$ cat config.mk
export PLATFORM = ihp-sg13g2
export DESIGN_NAME = chime_scheduler
export DESIGN_NICKNAME = d
export VERILOG_FILES = /design/src/rtl/chime_scheduler.sv
export SDC_FILE = /design/constraint.sdc
export NUM_CORES = 1
export LEC_CHECK = 0
export BUFFER_PORTS_ARGS = -buffer_cell sg13g2_buf_1
export CORE_ASPECT_RATIO = 1.2
export CORE_UTILIZATION = 40
export CTS_CLUSTER_SIZE = 4
export DETAILED_ROUTE_END_ITERATION = 7
export HOLD_SLACK_MARGIN = 0.02
export PLACE_DENSITY = 0.62
export SYNTH_ARGS = -nofsm -noshare
export SYNTH_HDL_FRONTEND = slang
export SYNTH_SLANG_ARGS = --single-unit
$ cat constraint.sdc
create_clock -name clk -period 1.3 [get_ports clk]
set_input_delay 0.065 -clock clk [delete_from_list [all_inputs] [get_ports clk]]
set_output_delay 0.065 -clock clk [all_outputs]
set_load 0.05 [all_outputs]
$ cat src/rtl/chime_scheduler.sv
// chime_scheduler: hourly chime initiator.
// Detects the rising edge of the top-of-hour condition (or a test request)
// and opens an enable window long enough for the hour's beep count plus a
// guard period. After the window it holds enable low for at least one beat
// period so the downstream sequencer can re-arm.
// Optional feature macro: CHIME_QUIET_HOURS_EN (silences top-of-hour chimes
// inside the QUIET_START..QUIET_END-1 window; test_req still chimes).
module chime_scheduler #(
  parameter bit HOUR12      = 1'b1,
  parameter int GUARD_BEATS = 2,
  parameter int QUIET_START = 22,
  parameter int QUIET_END   = 7
) (
  input  logic       clk,
  input  logic       rst,
  input  logic [4:0] hour,
  input  logic [5:0] minute,
  input  logic [5:0] second,
  input  logic       chime_on,
  input  logic       set_mode,
  input  logic       test_req,
  input  logic       beat,
  output logic [4:0] count,
  output logic       enable,
  output logic       busy
);

  typedef enum logic [1:0] {
    IDLE = 2'd0,
    PLAY = 2'd1,
    COOL = 2'd2
  } state_t;

  // Reject parameter values the window arithmetic cannot hold.
  if (GUARD_BEATS < 1 || GUARD_BEATS > 7) begin : g_bad_guard
    $error("GUARD_BEATS must be in 1..7");
  end
  if (QUIET_START < 0 || QUIET_START > 23 || QUIET_END < 0 || QUIET_END > 23) begin : g_bad_quiet
    $error("QUIET_START and QUIET_END must be in 0..23");
  end

  localparam logic [7:0] GUARD = 8'(GUARD_BEATS);

  state_t     state;
  state_t     state_next;
  logic       toh;
  logic       toh_d;
  logic       toh_edge;
  logic       toh_ok;
  logic       trig;
  logic       load;
  logic       beat_inc;
  logic [4:0] mapped;
  logic [7:0] beat_cnt;
  logic [7:0] last_beat;

  // Map the 24-hour clock value onto the number of beeps to sound.
  function automatic logic [4:0] map_hour(input logic [4:0] h);
    if (h == 5'd0) return HOUR12 ? 5'd12 : 5'd24;
    if (HOUR12 && h > 5'd12) return h - 5'd12;
    return h;
  endfunction

  assign toh      = (minute == 6'd0) && (second == 6'd0);
  assign toh_edge = toh & ~toh_d;
  assign mapped   = map_hour(hour);
  // Index of the final beat in the window; count+guard never exceeds 31.
  assign last_beat = {3'b000, count} + GUARD - 8'd1;

`ifdef CHIME_QUIET_HOURS_EN
  localparam logic [4:0] QS = 5'(QUIET_START);
  localparam logic [4:0] QE = 5'(QUIET_END);
  logic quiet;

  // Quiet window membership; wraps through midnight when start > end.
  always_comb begin
    quiet = 1'b0;
    if (QS < QE)      quiet = (hour >= QS) && (hour < QE);
    else if (QS > QE) quiet = (hour >= QS) || (hour < QE);
  end

  assign toh_ok = toh_edge & ~quiet;
`else
  assign toh_ok = toh_edge;
`endif

  // The manual test request is never subject to the quiet window.
  assign trig = toh_ok | test_req;

  // Next-state and datapath control for the chime window.
  always_comb begin
    // NOTE: every output of this block gets a default first so no path
    // leaves a value unassigned and synthesis cannot infer a latch.
    state_next = state;
    load       = 1'b0;
    beat_inc   = 1'b0;
    case (state)
      IDLE: begin
        if (trig && chime_on && !set_mode && hour <= 5'd23) begin
          state_next = PLAY;
          load       = 1'b1;
        end
      end
      PLAY: begin
        if (!chime_on || set_mode) begin
          state_next = COOL;
        end else if (beat) begin
          if (beat_cnt == last_beat) state_next = COOL;
          else                       beat_inc   = 1'b1;
        end
      end
      COOL: begin
        if (beat) state_next = IDLE;
      end
      default: state_next = IDLE;
    endcase
  end

  // State register, latched count, beat counter and registered outputs.
  always_ff @(posedge clk) begin
    // NOTE: sequential state uses non-blocking assignments so every flop
    // samples the pre-edge values regardless of statement order.
    if (rst) begin
      state    <= IDLE;
      toh_d    <= 1'b1;
      count    <= 5'd0;
      beat_cnt <= 8'd0;
      enable   <= 1'b0;
      busy     <= 1'b0;
    end else begin
      state  <= state_next;
      toh_d  <= toh;
      enable <= (state_next == PLAY);
      busy   <= (state_next != IDLE);
      if (load) begin
        count    <= mapped;
        beat_cnt <= 8'd0;
      end else if (beat_inc) begin
        beat_cnt <= beat_cnt + 8'd1;
      end
    end
  end

endmodule

== Word-level counts from Yosys, hierarchy flattened ==
Cells that the tools add are included.
Word-level totals
  register bits: 18
  bits of input ports: 23
  output and inout bits: 7
  logic and storage cells: 51
Cells by class
  add/subtract/negate cells: 4
  magnitude comparators: 2
  equality and inequality tests: 4
  mux-type cells: 19
  bitwise gates (word level): 3
  reductions and logical operators: 13
Operator list (count)
  5-bit two-way mux: 4
  6-bit logical NOT: 2
  2-bit two-way mux: 5
  1-bit two-way mux: 9
  8-bit by 1-bit adder with 8-bit output, second input constant: 1
  8-bit == test: 1
  6-bit by 1-bit subtractor with 7-bit output, second input constant: 1
  5-bit by 2-bit adder with 6-bit output, second input constant: 1
  2-bit case mux with 3 select lines: 1
  5-bit by 4-bit > comparator with 1-bit output, second input constant: 1
  5-bit less-or-equal comparator, second input constant: 1
  5-bit logical NOT: 1
  5-bit by 4-bit subtractor with 5-bit output, second input constant: 1
  2-bit by 1-bit == test with 1-bit output, second input constant: 2
  1-bit logical AND: 4
  2-bit == test, second input constant: 1
  1-bit logical NOT: 2
  2-bit logical NOT: 1
  2-bit nonzero test: 1
  2-bit OR reduction: 1
  1-bit bitwise AND: 1
  1-bit logical OR: 1
  1-bit NOT: 1
  1-bit OR: 1

== Longest topological paths before layout ==
Gate-level depths: netlist of run 1.
  word-level depth: 10
  mapped depth: 8
  gate-level depth less buffers: 6

== Worst setup path before layout of run 1 ==
Ideal clock, no wire load.
  kind: reg2reg
  start: register count[1]
  end: register beat_cnt[0]
  setup time: 0.118 ns
  data arrival time: 1.251 ns
  required time: 1.182 ns
  slack: -0.069 ns
  stages on the path, launching flop included: 7
  clock period less this slack: 1.369 ns
  cell sequence: dfrbpq_1 xor2_1 nand3b_1 a221oi_1 nor2b_2 a221oi_1 mux2_1
On the way
  word-level cells in the longest chain between the ends: 7
Ends and longest elaborated chain
  start: declaration: RTL line 23  | output logic [4:0] count,
  start signal: assignment: RTL line 136  | count <= mapped;
  5-bit by 2-bit adder with 6-bit output: RTL line 68  | assign last_beat = {3'b000, count} + GUARD - 8'd1;
  6-bit by 1-bit subtractor with 7-bit output: RTL line 68
  8-bit == test: RTL line 108  | if (beat_cnt == last_beat) state_next = COOL;
  1-bit two-way mux: RTL line 108
  1-bit two-way mux: RTL line 107  | end else if (beat) begin
  1-bit two-way mux: RTL line 105  | if (!chime_on || set_mode) begin
  1-bit two-way mux: RTL line 97  | case (state)
  end signal: assignment: RTL line 139  | beat_cnt <= beat_cnt + 8'd1;
  end: declaration: RTL line 54  | logic [7:0] beat_cnt;
No other way between the ends.
A chain may end at the register's enable or synchronous reset.

== Worst setup path in the final report of run 1 ==
  start: register count[2]
  end: register beat_cnt[3]
The elaborated chain is that of the path after synthesis.

==> results.tsv, run 1 <==
stage	metric	value	unit
run_status	status	finished, final reports clean	
die	io_pins	30	
route	wire_per_inst	20.32	um
global_routing	grt_pass1_vias	1023	
critical_path	path_class	flop to flop	
critical_path	worstSetupEndpointType	flop	
global_routing	grt_max_degree	9	
layout	drive_gt1_share	7.653	%
timing	min_period_over_period	98.56	%
die	die_h	112.2	um
layout	fin_nets	218	
logic_synthesis	syn_area	1989	um2
route	route.detailed.drc	0	
power_and_ir_drop	power.density	430.2	nW/um2
logic_synthesis	seq_area_frac_synth	41.88	%
critical_path	crit_chain	nand3_1 -> a21o_1 -> o21ai_1 -> mux2_2 -> buf_4 -> a21oi_1 -> mux2_1	
timing	relSlewSlack	90.32	%
die	start_util	41.20	%
worst_hold_path	hp-start	rst	
worst_hold_path	hold_class	primary input to flop	
die	rows	20	
critical_path	slowest_delay	0.22	ns
die	die-area	11150	um2
route	drtIter0Drc	70	
die	coreArea	4826	um2
logic_synthesis	ys_types	26	
route	final_antenna_net_count	0	
job	max-cap-violations	0	
clock_network	cts_made_buffers	5	
clock_network	cts_hold_buf	0	
route	vias	1067	
critical_path	cp.required	1.37	ns
critical_path	slowest_stage	dfrbpq_1	
timing	fanout_violations	0	
logic_synthesis	ys_warn_count	1	
global_routing	gr-total-overflow	0	
critical_path	rrSetupSlack	0.02	ns
critical_path	critical_path.top_delay_family	compound AO/OA/AOI/OAI gates	
placement	place_hpwl	3.191	mm
layout	fin_util	51.77	%
critical_path	start_kind	flop	
critical_path	reg2reg_from	count[2]$_SDFFE_PP0P_	
timing	skew	0.003473	ns
clock_network	htreeDepth	2	
global_routing	grt_pass1_wl	6.357	mm
critical_path	reg2reg_depth	7	
critical_path	rr_endpoint	beat_cnt[3]$_SDFFE_PP0P_	
timing	finalSetupViolCount	0	
logic_synthesis	synth.avg_cell_area	14.95	um2
clock_network	clk_latency	0.19	ns
timing	rsz0062_at_grt	true	
die	n_tap_cell	0	
logic_synthesis	ys_seq_elements	17	
timing	hold_violations	0	
die	die_x	99.37	um
global_routing	grtUsageTotal	5.360	%
clock_network	clockBufferDepth	2	
worst_hold_path	hold_end	busy$_SDFF_PP0_	
global_routing	antenna_found_initial	0	
logic_synthesis	syn-instance-count	133	
timing	tightest_slew	0.2427	ns
route	drt-total-wl	3.983	mm
timing	fmax	780.5	MHz
timing	slew_viol_final	0	
critical_path	cp_num_buf_inv	1	
layout	num-fill-cells	288	
layout	n_antenna_cell	0	
clock_network	cts_tree	done	
critical_path	arrival	1.35	ns
layout	multi_input_area	1094	um2
timing	fin_crit	1.281	ns
logic_synthesis	synthFlopType	dfrbpq_1	
power_and_ir_drop	leakage	154.2	nW
placement	place_congestion	0.5799	
clock_network	path_clk_slew	0.04	ns
timing	setup_ws	0.01869	ns
power_and_ir_drop	ir_worst_vdd	2.349	mV
layout	area_growth	25.64	%
route	dr.pass1.iters	4	
clock_network	cts_root_buffer	buf_4	
layout	regArea	838.3	um2
critical_path	crit_fanout	6	
placement	port_buffers	29	
worst_hold_path	holdPathStages	2	
placement	place_ws	0.02516	ns
clock_network	clock-sinks	17	
route	viasPerCell	5.444	
synth_stat cells, types with 6 or more instances:
master    instances  area share (%)
a21oi_1          10             4.6
nor2_1           16             5.8
and2_1            9             4.1
nand2_1           8             2.9
inv_1             6             1.6
nand2b_1          8             3.6
nor2b_1           9             4.1
dfrbpq_1         17              42
mux2_1            8             7.3
layout by cell type (no fill, tap or decap):
cell type,instances
nor4_1,2
buf_4,6
nor2_1,15
nand3b_1,1
inv_1,9
nand3_1,3
nand2b_1,8
and2_1,9
a21oi_1,9
a221oi_1,2
nand4_1,4
a21o_1,2
nand2_1,8
tiehi,17
nor3_1,4
dfrbpq_1,14
or4_1,4
or2_1,3
buf_1,41
nor2b_1,9
nor2b_2,1
xor2_1,4
buf_2,1
mux2_2,2
a21oi_2,1
mux2_1,7
nor2_2,1
o21ai_1,4
dfrbpq_2,3
xnor2_1,2
state kept, by name (all words and copies together), names as in the netlist:
name	flops
beat_cnt	8
state	2
toh_d	1
busy	1
count	5
final cells by class:
| type | instances | share of cell area [%] |
|---|---|---|
| flip-flops and latches | 17 | 33.55 |
| inverters | 6 | 1.307 |
| clock buffers | 5 | 2.905 |
| clock inverters | 3 | 0.6536 |
| multi-input cells | 105 | 43.79 |
| repair buffers | 43 | 12.85 |
| tie cells | 17 | 4.938 |
cells by family after synthesis:
group	after synthesis	share of synthesized area, %
AO/OA/AOI/OAI	18	9.124
XOR/XNOR	6	4.380
buffers and inverters	10	3.285
flip-flops	17	41.88
multiplexers	9	8.303
other	1	0.3650
AND/OR/NAND/NOR	72	32.66
worst register-to-register path, stage delays in order (launching register included):
cell and delay, ns:
dfrbpq_1 0.22, nand3_1 0.15, a21o_1 0.16, o21ai_1 0.13
mux2_2 0.18, buf_4 0.11, a21oi_1 0.06, mux2_1 0.15
metal layers:
layer | up-vias | wire length (um) | global-route usage [%]
Metal5 | - | 0 | 0
Metal4 | 0 | 208 | 0
Metal3 | 42 | 1527 | 7.367
Metal2 | 447 | 2246 | 14.95
Metal1 | 578 | - | -
stage by stage:
step | hold WS (ns) | power, mW | setup TNS [ns] | std cells | instance area (um2)
after floorplan | 0.1824 | 0.7769 | 0 | 149 | 2107
after global placement | 0.2897 | 0.8062 | 0 | 183 | 2351
after detailed placement | 0.2893 | 0.8082 | 0 | 183 | 2351
after CTS | 0.08941 | 1.086 | 0 | 191 | 2440
after global routing | 0.1193 | 1.127 | -0.3593 | 196 | 2498
final | 0.09670 | 1.075 | 0 | 196 | 2498
repair_timing:
item | in CTS | in global routing
endpoints found under the setup margin | 0 | 10
setup buffers | 0 | 5
resized for setup | 0 | 5
worst max path at each step:
stage          cells past startpoint                startpoint                  endpoint
2_1_floorplan                      5     count[0]$_SDFFE_PP0P_  beat_cnt[0]$_SDFFE_PP0P_
3_5_place_dp                       6     count[0]$_SDFFE_PP0P_       state[0]$_SDFF_PP0_
4_1_cts                            6     count[0]$_SDFFE_PP0P_       state[0]$_SDFF_PP0_
5_1_grt                            7     count[2]$_SDFFE_PP0P_  beat_cnt[3]$_SDFFE_PP0P_
3_3_place_gp                       6  beat_cnt[1]$_SDFFE_PP0P_  beat_cnt[2]$_SDFFE_PP0P_
6_report                           7     count[2]$_SDFFE_PP0P_  beat_cnt[3]$_SDFFE_PP0P_
report_power, final:
part           switching [mW]  internal (mW)  total, mW
clock network           0.124          0.148      0.272
registers             0.00334          0.716      0.719
logic                  0.0491         0.0346     0.0837
total                   0.176          0.898       1.07
Note: power is estimated with default switching activity, not from simulation.
==> inputs of run 2 (changes only) <==
- CORE_MARGIN: default -> 24
- CORE_UTILIZATION: 40 -> 35
- PLACE_DENSITY: 0.62 -> 0.55
==> results.tsv, run 2 (same netlist as run 1, synthesis figures left out) <==
stage	metric	value	unit	change
critical_path	worstSetupEndpointType	flop		
critical_path	rr_endpoint	beat_cnt[0]$_SDFFE_PP0P_		
die	die-area	15250	um2	+37%
critical_path	slowest_delay	0.21	ns	about the same
timing	finalSetupViolCount	0		unchanged
die	start_util	36.50	%	-4.7 points
route	final_antenna_net_count	0		unchanged
timing	fmax	833.7	MHz	+6.8%
critical_path	crit_fanout	6		unchanged
critical_path	cp.required	1.38	ns	about the same
placement	place_hpwl	3.390	mm	+6.2%
power_and_ir_drop	ir_worst_vdd	3.670	mV	+56%
route	viasPerCell	5.237		-3.8%
die	die_x	116.8	um	+18%
critical_path	cp_num_buf_inv	0		-1
clock_network	cts_root_buffer	buf_4		
global_routing	grt_pass1_vias	1057		+3.3%
die	coreArea	5449	um2	+13%
clock_network	clk_latency	0.19	ns	about the same
critical_path	reg2reg_depth	6		-1
clock_network	htreeDepth	2		unchanged
critical_path	slowest_stage	dfrbpq_2		
clock_network	clock-sinks	17		unchanged
critical_path	critical_path.top_delay_family	simple AND/OR/NAND/NOR gates		
timing	hold_violations	0		unchanged
placement	dp.cells	184		+0.55%
critical_path	crit_chain	xor2_1 -> nand3b_1 -> a221oi_1 -> nor2b_2 -> a221oi_1 -> mux2_1		
clock_network	clockBufferDepth	2		unchanged
die	io_pins	30		unchanged
critical_path	crit_path_start	count[1]$_SDFFE_PP0P_		
timing	fin_crit	1.199	ns	-0.08188 ns
layout	n_antenna_cell	0		unchanged
power_and_ir_drop	clock_power_share	26.1	%	+0.8 points
route	drtIter0Drc	85		+21%
timing	skew	0.003974	ns	+0.0005013 ns
placement	port_buffers	29		unchanged
power_and_ir_drop	leakage	190.4	nW	+24%
layout	largest_register_ffs	8		unchanged
layout	final_common_cell	buf_1		
route	dr.pass1.iters	4		unchanged
layout	regMostFlops	beat_cnt		
layout	final_cell_mix	buf_1, tiehi, nor2_1, dfrbpq_1, a21oi_1		
timing	relSlewSlack	89.82	%	-0.50 points
timing	rsz0062_at_grt	true		
critical_path	path_common_cell	a221oi_1		
global_routing	grt_max_degree	9		unchanged
layout	num-fill-cells	362		+26%
die	n_tap_cell	0		unchanged
clock_network	cts_made_buffers	5		unchanged
timing	fanout_violations	0		unchanged
global_routing	grtUsageTotal	3.980	%	-1.4 points
layout	final_cell_area	2473	um2	-1.0%
layout	drive_gt1_share	6.701	%	-0.95 points
critical_path	start_kind	flop		
job	max-cap-violations	0		unchanged
critical_path	reg2reg_from	count[1]$_SDFFE_PP0P_		
die	die_h	130.6	um	+16%
die	rows	21		+5.0%
critical_path	path_class	flop to flop		
critical_path	rrSetupSlack	0.10	ns	+0.08 ns
worst_hold_path	hold_class	primary input to flop		
power_and_ir_drop	switching_share	17.31	%	+0.91 points
layout	fin_nets	216		-0.92%
power_and_ir_drop	power_frac_seq	66.2	%	-0.7 points
layout	area_growth	24.36	%	
run_status	status	finished, final reports clean		
critical_path	arrival	1.28	ns	-0.07 ns
power_and_ir_drop	power	1.086	mW	+1.0%
global_routing	gr-total-overflow	0		unchanged
clock_network	path_clk_slew	0.04	ns	about the same
timing	slew_viol_final	0		unchanged
route	route.detailed.drc	0		unchanged
route	wire_per_inst	21.37	um	+5.1%
clock_network	cts_tree	done		
layout	reg_top3	beat_cnt x8, count x5, state x2		
power_and_ir_drop	internal_power	0.8976	mW	about the same
power_and_ir_drop	p_switching	0.1880	mW	+6.6%
power_and_ir_drop	pwr-share-comb	7.7	%	about the same
global_routing	antenna_found_initial	0		unchanged
timing	tightest_slew	0.2553	ns	+0.01262 ns
layout	fin_cells	194		-1.0%
power_and_ir_drop	power.density	439.0	nW/um2	+2.1%
timing	min_period_over_period	92.26	%	-6.3 points
critical_path	crit_end	beat_cnt[0]$_SDFFE_PP0P_		
global_routing	grt_pass1_wl	6.544	mm	+2.9%
route	drt-total-wl	4.145	mm	+4.1%
placement	place_area	2359	um2	+0.31%
critical_path	crit_cells	6		-1
placement	place_congestion	0.5715		-1.4%
route	vias	1016		-4.8%
-- run 2: worst min path at each step --
stage / start / end / slack, ns / cells after the start
2_1_floorplan: beat / state[1]$_SDFF_PP0_ / 0.18 / 2
3_3_place_gp: rst / count[1]$_SDFFE_PP0P_ / 0.30 / 2
3_5_place_dp: count[4]$_SDFFE_PP0P_ / count[4]$_SDFFE_PP0P_ / 0.29 / 1
4_1_cts: rst / count[1]$_SDFFE_PP0P_ / 0.09 / 2
5_1_grt: rst / count[1]$_SDFFE_PP0P_ / 0.09 / 2
6_report: rst / count[1]$_SDFFE_PP0P_ / 0.09 / 2
-- run 2: final cells by class --
type | instances | area [um2] | share of cell area (%)
repair buffers | 41 | 299.4 | 12.11
multi-input cells | 105 | 1092 | 44.17
tie cells | 17 | 123.4 | 4.989
clock inverters | 3 | 16.33 | 0.6603
clock buffers | 5 | 72.58 | 2.935
inverters | 6 | 32.66 | 1.321
flip-flops and latches | 17 | 836.4 | 33.82
-- run 2: routing by layer --
layer	vias to the layer above	wire length (um)	global-route usage, %
Metal2	436	2266	10.46
Metal4	0	72	0
Metal1	567	-	-
Metal3	13	1806	5.981
Metal5	-	0	0
-- run 2: worst reg2reg max path, stage delays in order, from the launching register on --
cell and delay (ns):
dfrbpq_2 0.21, xor2_1 0.12, nand3b_1 0.09, a221oi_1 0.18, nor2b_2 0.21, a221oi_1 0.12, mux2_1 0.15
-- run 2: power by group through the flow --
stage / Sequential [mW] / Clock, mW / Combinational (mW)
final: 0.718 / 0.284 / 0.0836
after floorplan: 0.735 / 0 / 0.0416
after detailed placement: 0.727 / 0 / 0.0824
after global routing: 0.718 / 0.322 / 0.0945
after global placement: 0.726 / 0 / 0.0808
after CTS: 0.718 / 0.291 / 0.0827
-- run 2: what timing repair did --
| item | CTS | global route |
|---|---|---|
| hold buffers | 0 | 0 |
| setup buffers | 0 | 2 |
| endpoints found under the hold margin | 0 | 0 |
| gates resized for setup | 0 | 4 |
| endpoints found under the setup margin | 0 | 10 |
-- run 2: through the flow --
| stage | setup WS, ns | utilization (%) | hold WS (ns) | TNS [ns] |
|---|---|---|---|---|
| 6_report | 0.1006 | 45.39 | 0.09117 | 0 |
| 2_1_floorplan | 0.003502 | - | 0.1824 | 0 |
| 3_5_place_dp | 0.03284 | 43.29 | 0.2944 | 0 |
| 3_3_place_gp | 0.05118 | 43.29 | 0.2951 | 0 |
| 4_1_cts | 0.01431 | 44.92 | 0.08858 | 0 |
| 5_1_grt | -0.04704 | 45.39 | 0.09166 | -0.1315 |
==> inputs of run 3 (changes only) <==
- GPL_TIMING_DRIVEN: default -> 0
==> results.tsv, run 3 (same netlist as run 1, synthesis figures left out) <==
stage	metric	value	unit	change
clock_network	cts_root_buffer	buf_4		
global_routing	gr-total-overflow	0		unchanged
power_and_ir_drop	ir_worst_vdd	2.445	mV	-33%
critical_path	worstSetupEndpointType	flop		
timing	tightest_slew	0.2257	ns	-0.02962 ns
clock_network	clock-sinks	17		unchanged
die	die-area	15250	um2	unchanged
timing	fanout_violations	0		unchanged
layout	n_antenna_cell	0		unchanged
timing	min_period_over_period	99.42	%	+7.2 points
timing	fin_crit	1.293	ns	+0.09308 ns
placement	place_hpwl	3.269	mm	-3.6%
worst_hold_path	hold_class	primary input to flop		
clock_network	cts_hold_buf	0		unchanged
die	coreArea	5449	um2	unchanged
power_and_ir_drop	switching_share	16.37	%	-0.94 points
timing	tns	0	ns	unchanged
global_routing	grtUsageTotal	3.861	%	-0.12 points
route	viasPerCell	5.183		-1.0%
die	die_h	130.6	um	unchanged
placement	place_area	2346	um2	-0.54%
critical_path	crit_fanout	6		unchanged
die	die_x	116.8	um	unchanged
critical_path	cp.required	1.37	ns	about the same
clock_network	path_clk_slew	0.04	ns	about the same
power_and_ir_drop	power.density	427.1	nW/um2	-2.7%
timing	rsz0062_at_grt	true		
clock_network	cts_tree	done		
timing	skew	0.001832	ns	-0.002142 ns
job	max-cap-violations	0		unchanged
layout	fin_nets	219		+1.4%
power_and_ir_drop	pwr-share-comb	8.0	%	+0.3 points
critical_path	arrival	1.36	ns	+0.08 ns
die	rows	21		unchanged
route	dr.pass1.iters	4		unchanged
layout	largest_register_ffs	8		unchanged
route	drtIter0Drc	44		-48%
die	io_pins	30		unchanged
timing	finalSetupViolCount	0		unchanged
clock_network	htreeDepth	2		unchanged
layout	reg_top3	beat_cnt x8, count x5, state x2		
power_and_ir_drop	power_frac_seq	66.8	%	+0.6 points
die	n_tap_cell	0		unchanged
power_and_ir_drop	power	1.077	mW	-0.80%
global_routing	antenna_found_initial	0		unchanged
route	drt-total-wl	3.965	mm	-4.3%
layout	area_growth	26.83	%	
timing	relSlewSlack	91.00	%	+1.2 points
layout	regMostFlops	beat_cnt		
clock_network	clk_latency	0.18	ns	about the same
global_routing	grt_max_degree	9		unchanged
critical_path	start_kind	flop		
timing	hold_violations	0		unchanged
placement	place_congestion	0.5854		+2.4%
critical_path	path_class	flop to flop		
global_routing	grt_pass1_wl	6.501	mm	-0.66%
power_and_ir_drop	clock_power_share	25.1	%	-1.0 points
clock_network	cts_made_buffers	5		unchanged
layout	final_cell_mix	buf_1, tiehi, nor2_1		
run_status	status	finished, final reports clean		
global_routing	grt_pass1_vias	1058		+0.095%
power_and_ir_drop	p_switching	0.1764	mW	-6.2%
layout	final_cell_area	2522	um2	+2.0%
clock_network	clockBufferDepth	2		unchanged
timing	fmax	773.7	MHz	-7.2%
route	route.detailed.drc	0		unchanged
route	vias	1021		+0.49%
timing	slew_viol_final	0		unchanged
power_and_ir_drop	internal_power	0.9005	mW	+0.32%
route	final_antenna_net_count	0		unchanged
die	start_util	36.50	%	unchanged
placement	port_buffers	29		unchanged
route	wire_per_inst	20.13	um	-5.8%
layout	final_common_cell	buf_1		
layout	drive_gt1_share	10.15	%	+3.5 points
power_and_ir_drop	leakage	190.2	nW	-0.14%
run 3: changes by cell type in the layout (fill, tap and decap cells not counted), sizes merged:
cell  before  now
buf       46   49
run 3: critical path, cell delays in order (launching register included):
cell	delay (ns)
dfrbpq_2	0.21
xor2_1	0.13
nand3b_1	0.10
a221oi_1	0.20
nor2b_2	0.24
a221oi_1	0.13
mux2_1	0.16
run 3: power groups by stage:
stage                     combinational [mW]  sequential [mW]  clock (mW)
final                                 0.0865            0.720       0.271
after floorplan                       0.0416            0.735           0
after detailed placement              0.0820            0.727           0
after global routing                  0.0974            0.720       0.309
after CTS                             0.0828            0.719       0.285
after global placement                0.0779            0.727           0
run 3: layout make-up:
cell class	count	area, um2
clock buffer	5	72.58
sequential	17	838.3
tie	17	123.4
fill	340	2927
multi-input combinational	105	1112
inverter	6	32.66
timing repair buffer	40	293.9
buffer	4	32.66
clock inverter	3	16.33
run 3: final timing paths:
check	from	to	slack, ns	cells past startpoint
worst max register to register	beat_cnt[1]$_SDFFE_PP0P_	beat_cnt[0]$_SDFFE_PP0P_	0.007	6
worst max-delay path	beat_cnt[1]$_SDFFE_PP0P_	beat_cnt[0]$_SDFFE_PP0P_	0.007	6
worst min-delay path	beat	state[1]$_SDFF_PP0_	0.14	3
worst min register to register	count[4]$_SDFFE_PP0P_	count[4]$_SDFFE_PP0P_	0.31	1
run 3: stage by stage:
stage | util [%] | instances | setup WS [ns] | hold WS, ns
global route | 46.29 | 197 | -0.06082 | 0.1320
finish | 46.29 | 197 | 0.007490 | 0.1351
detailed placement | 43.06 | 182 | -0.1223 | 0.3019
CTS | 44.89 | 191 | 0.001045 | 0.1320
floorplan | - | 149 | 0.003502 | 0.1824
global placement | 42.52 | 178 | -0.03230 | 0.2961
run 3: per-layer routing:
layer	vias to the layer above	share of wire (%)	routed length, um	GRT usage (%)
Metal5	-	0	0	0
Metal4	0	1.3	53	0.09066
Metal3	12	45	1779	6.328
Metal2	430	54	2132	9.368
Metal1	579	-	-	-
run 3: timing repair:
action                                  CTS  global route
resized for setup                         2             8
pin swaps                                 1             3
endpoints found under the setup margin    7            10
setup buffers                             1             6
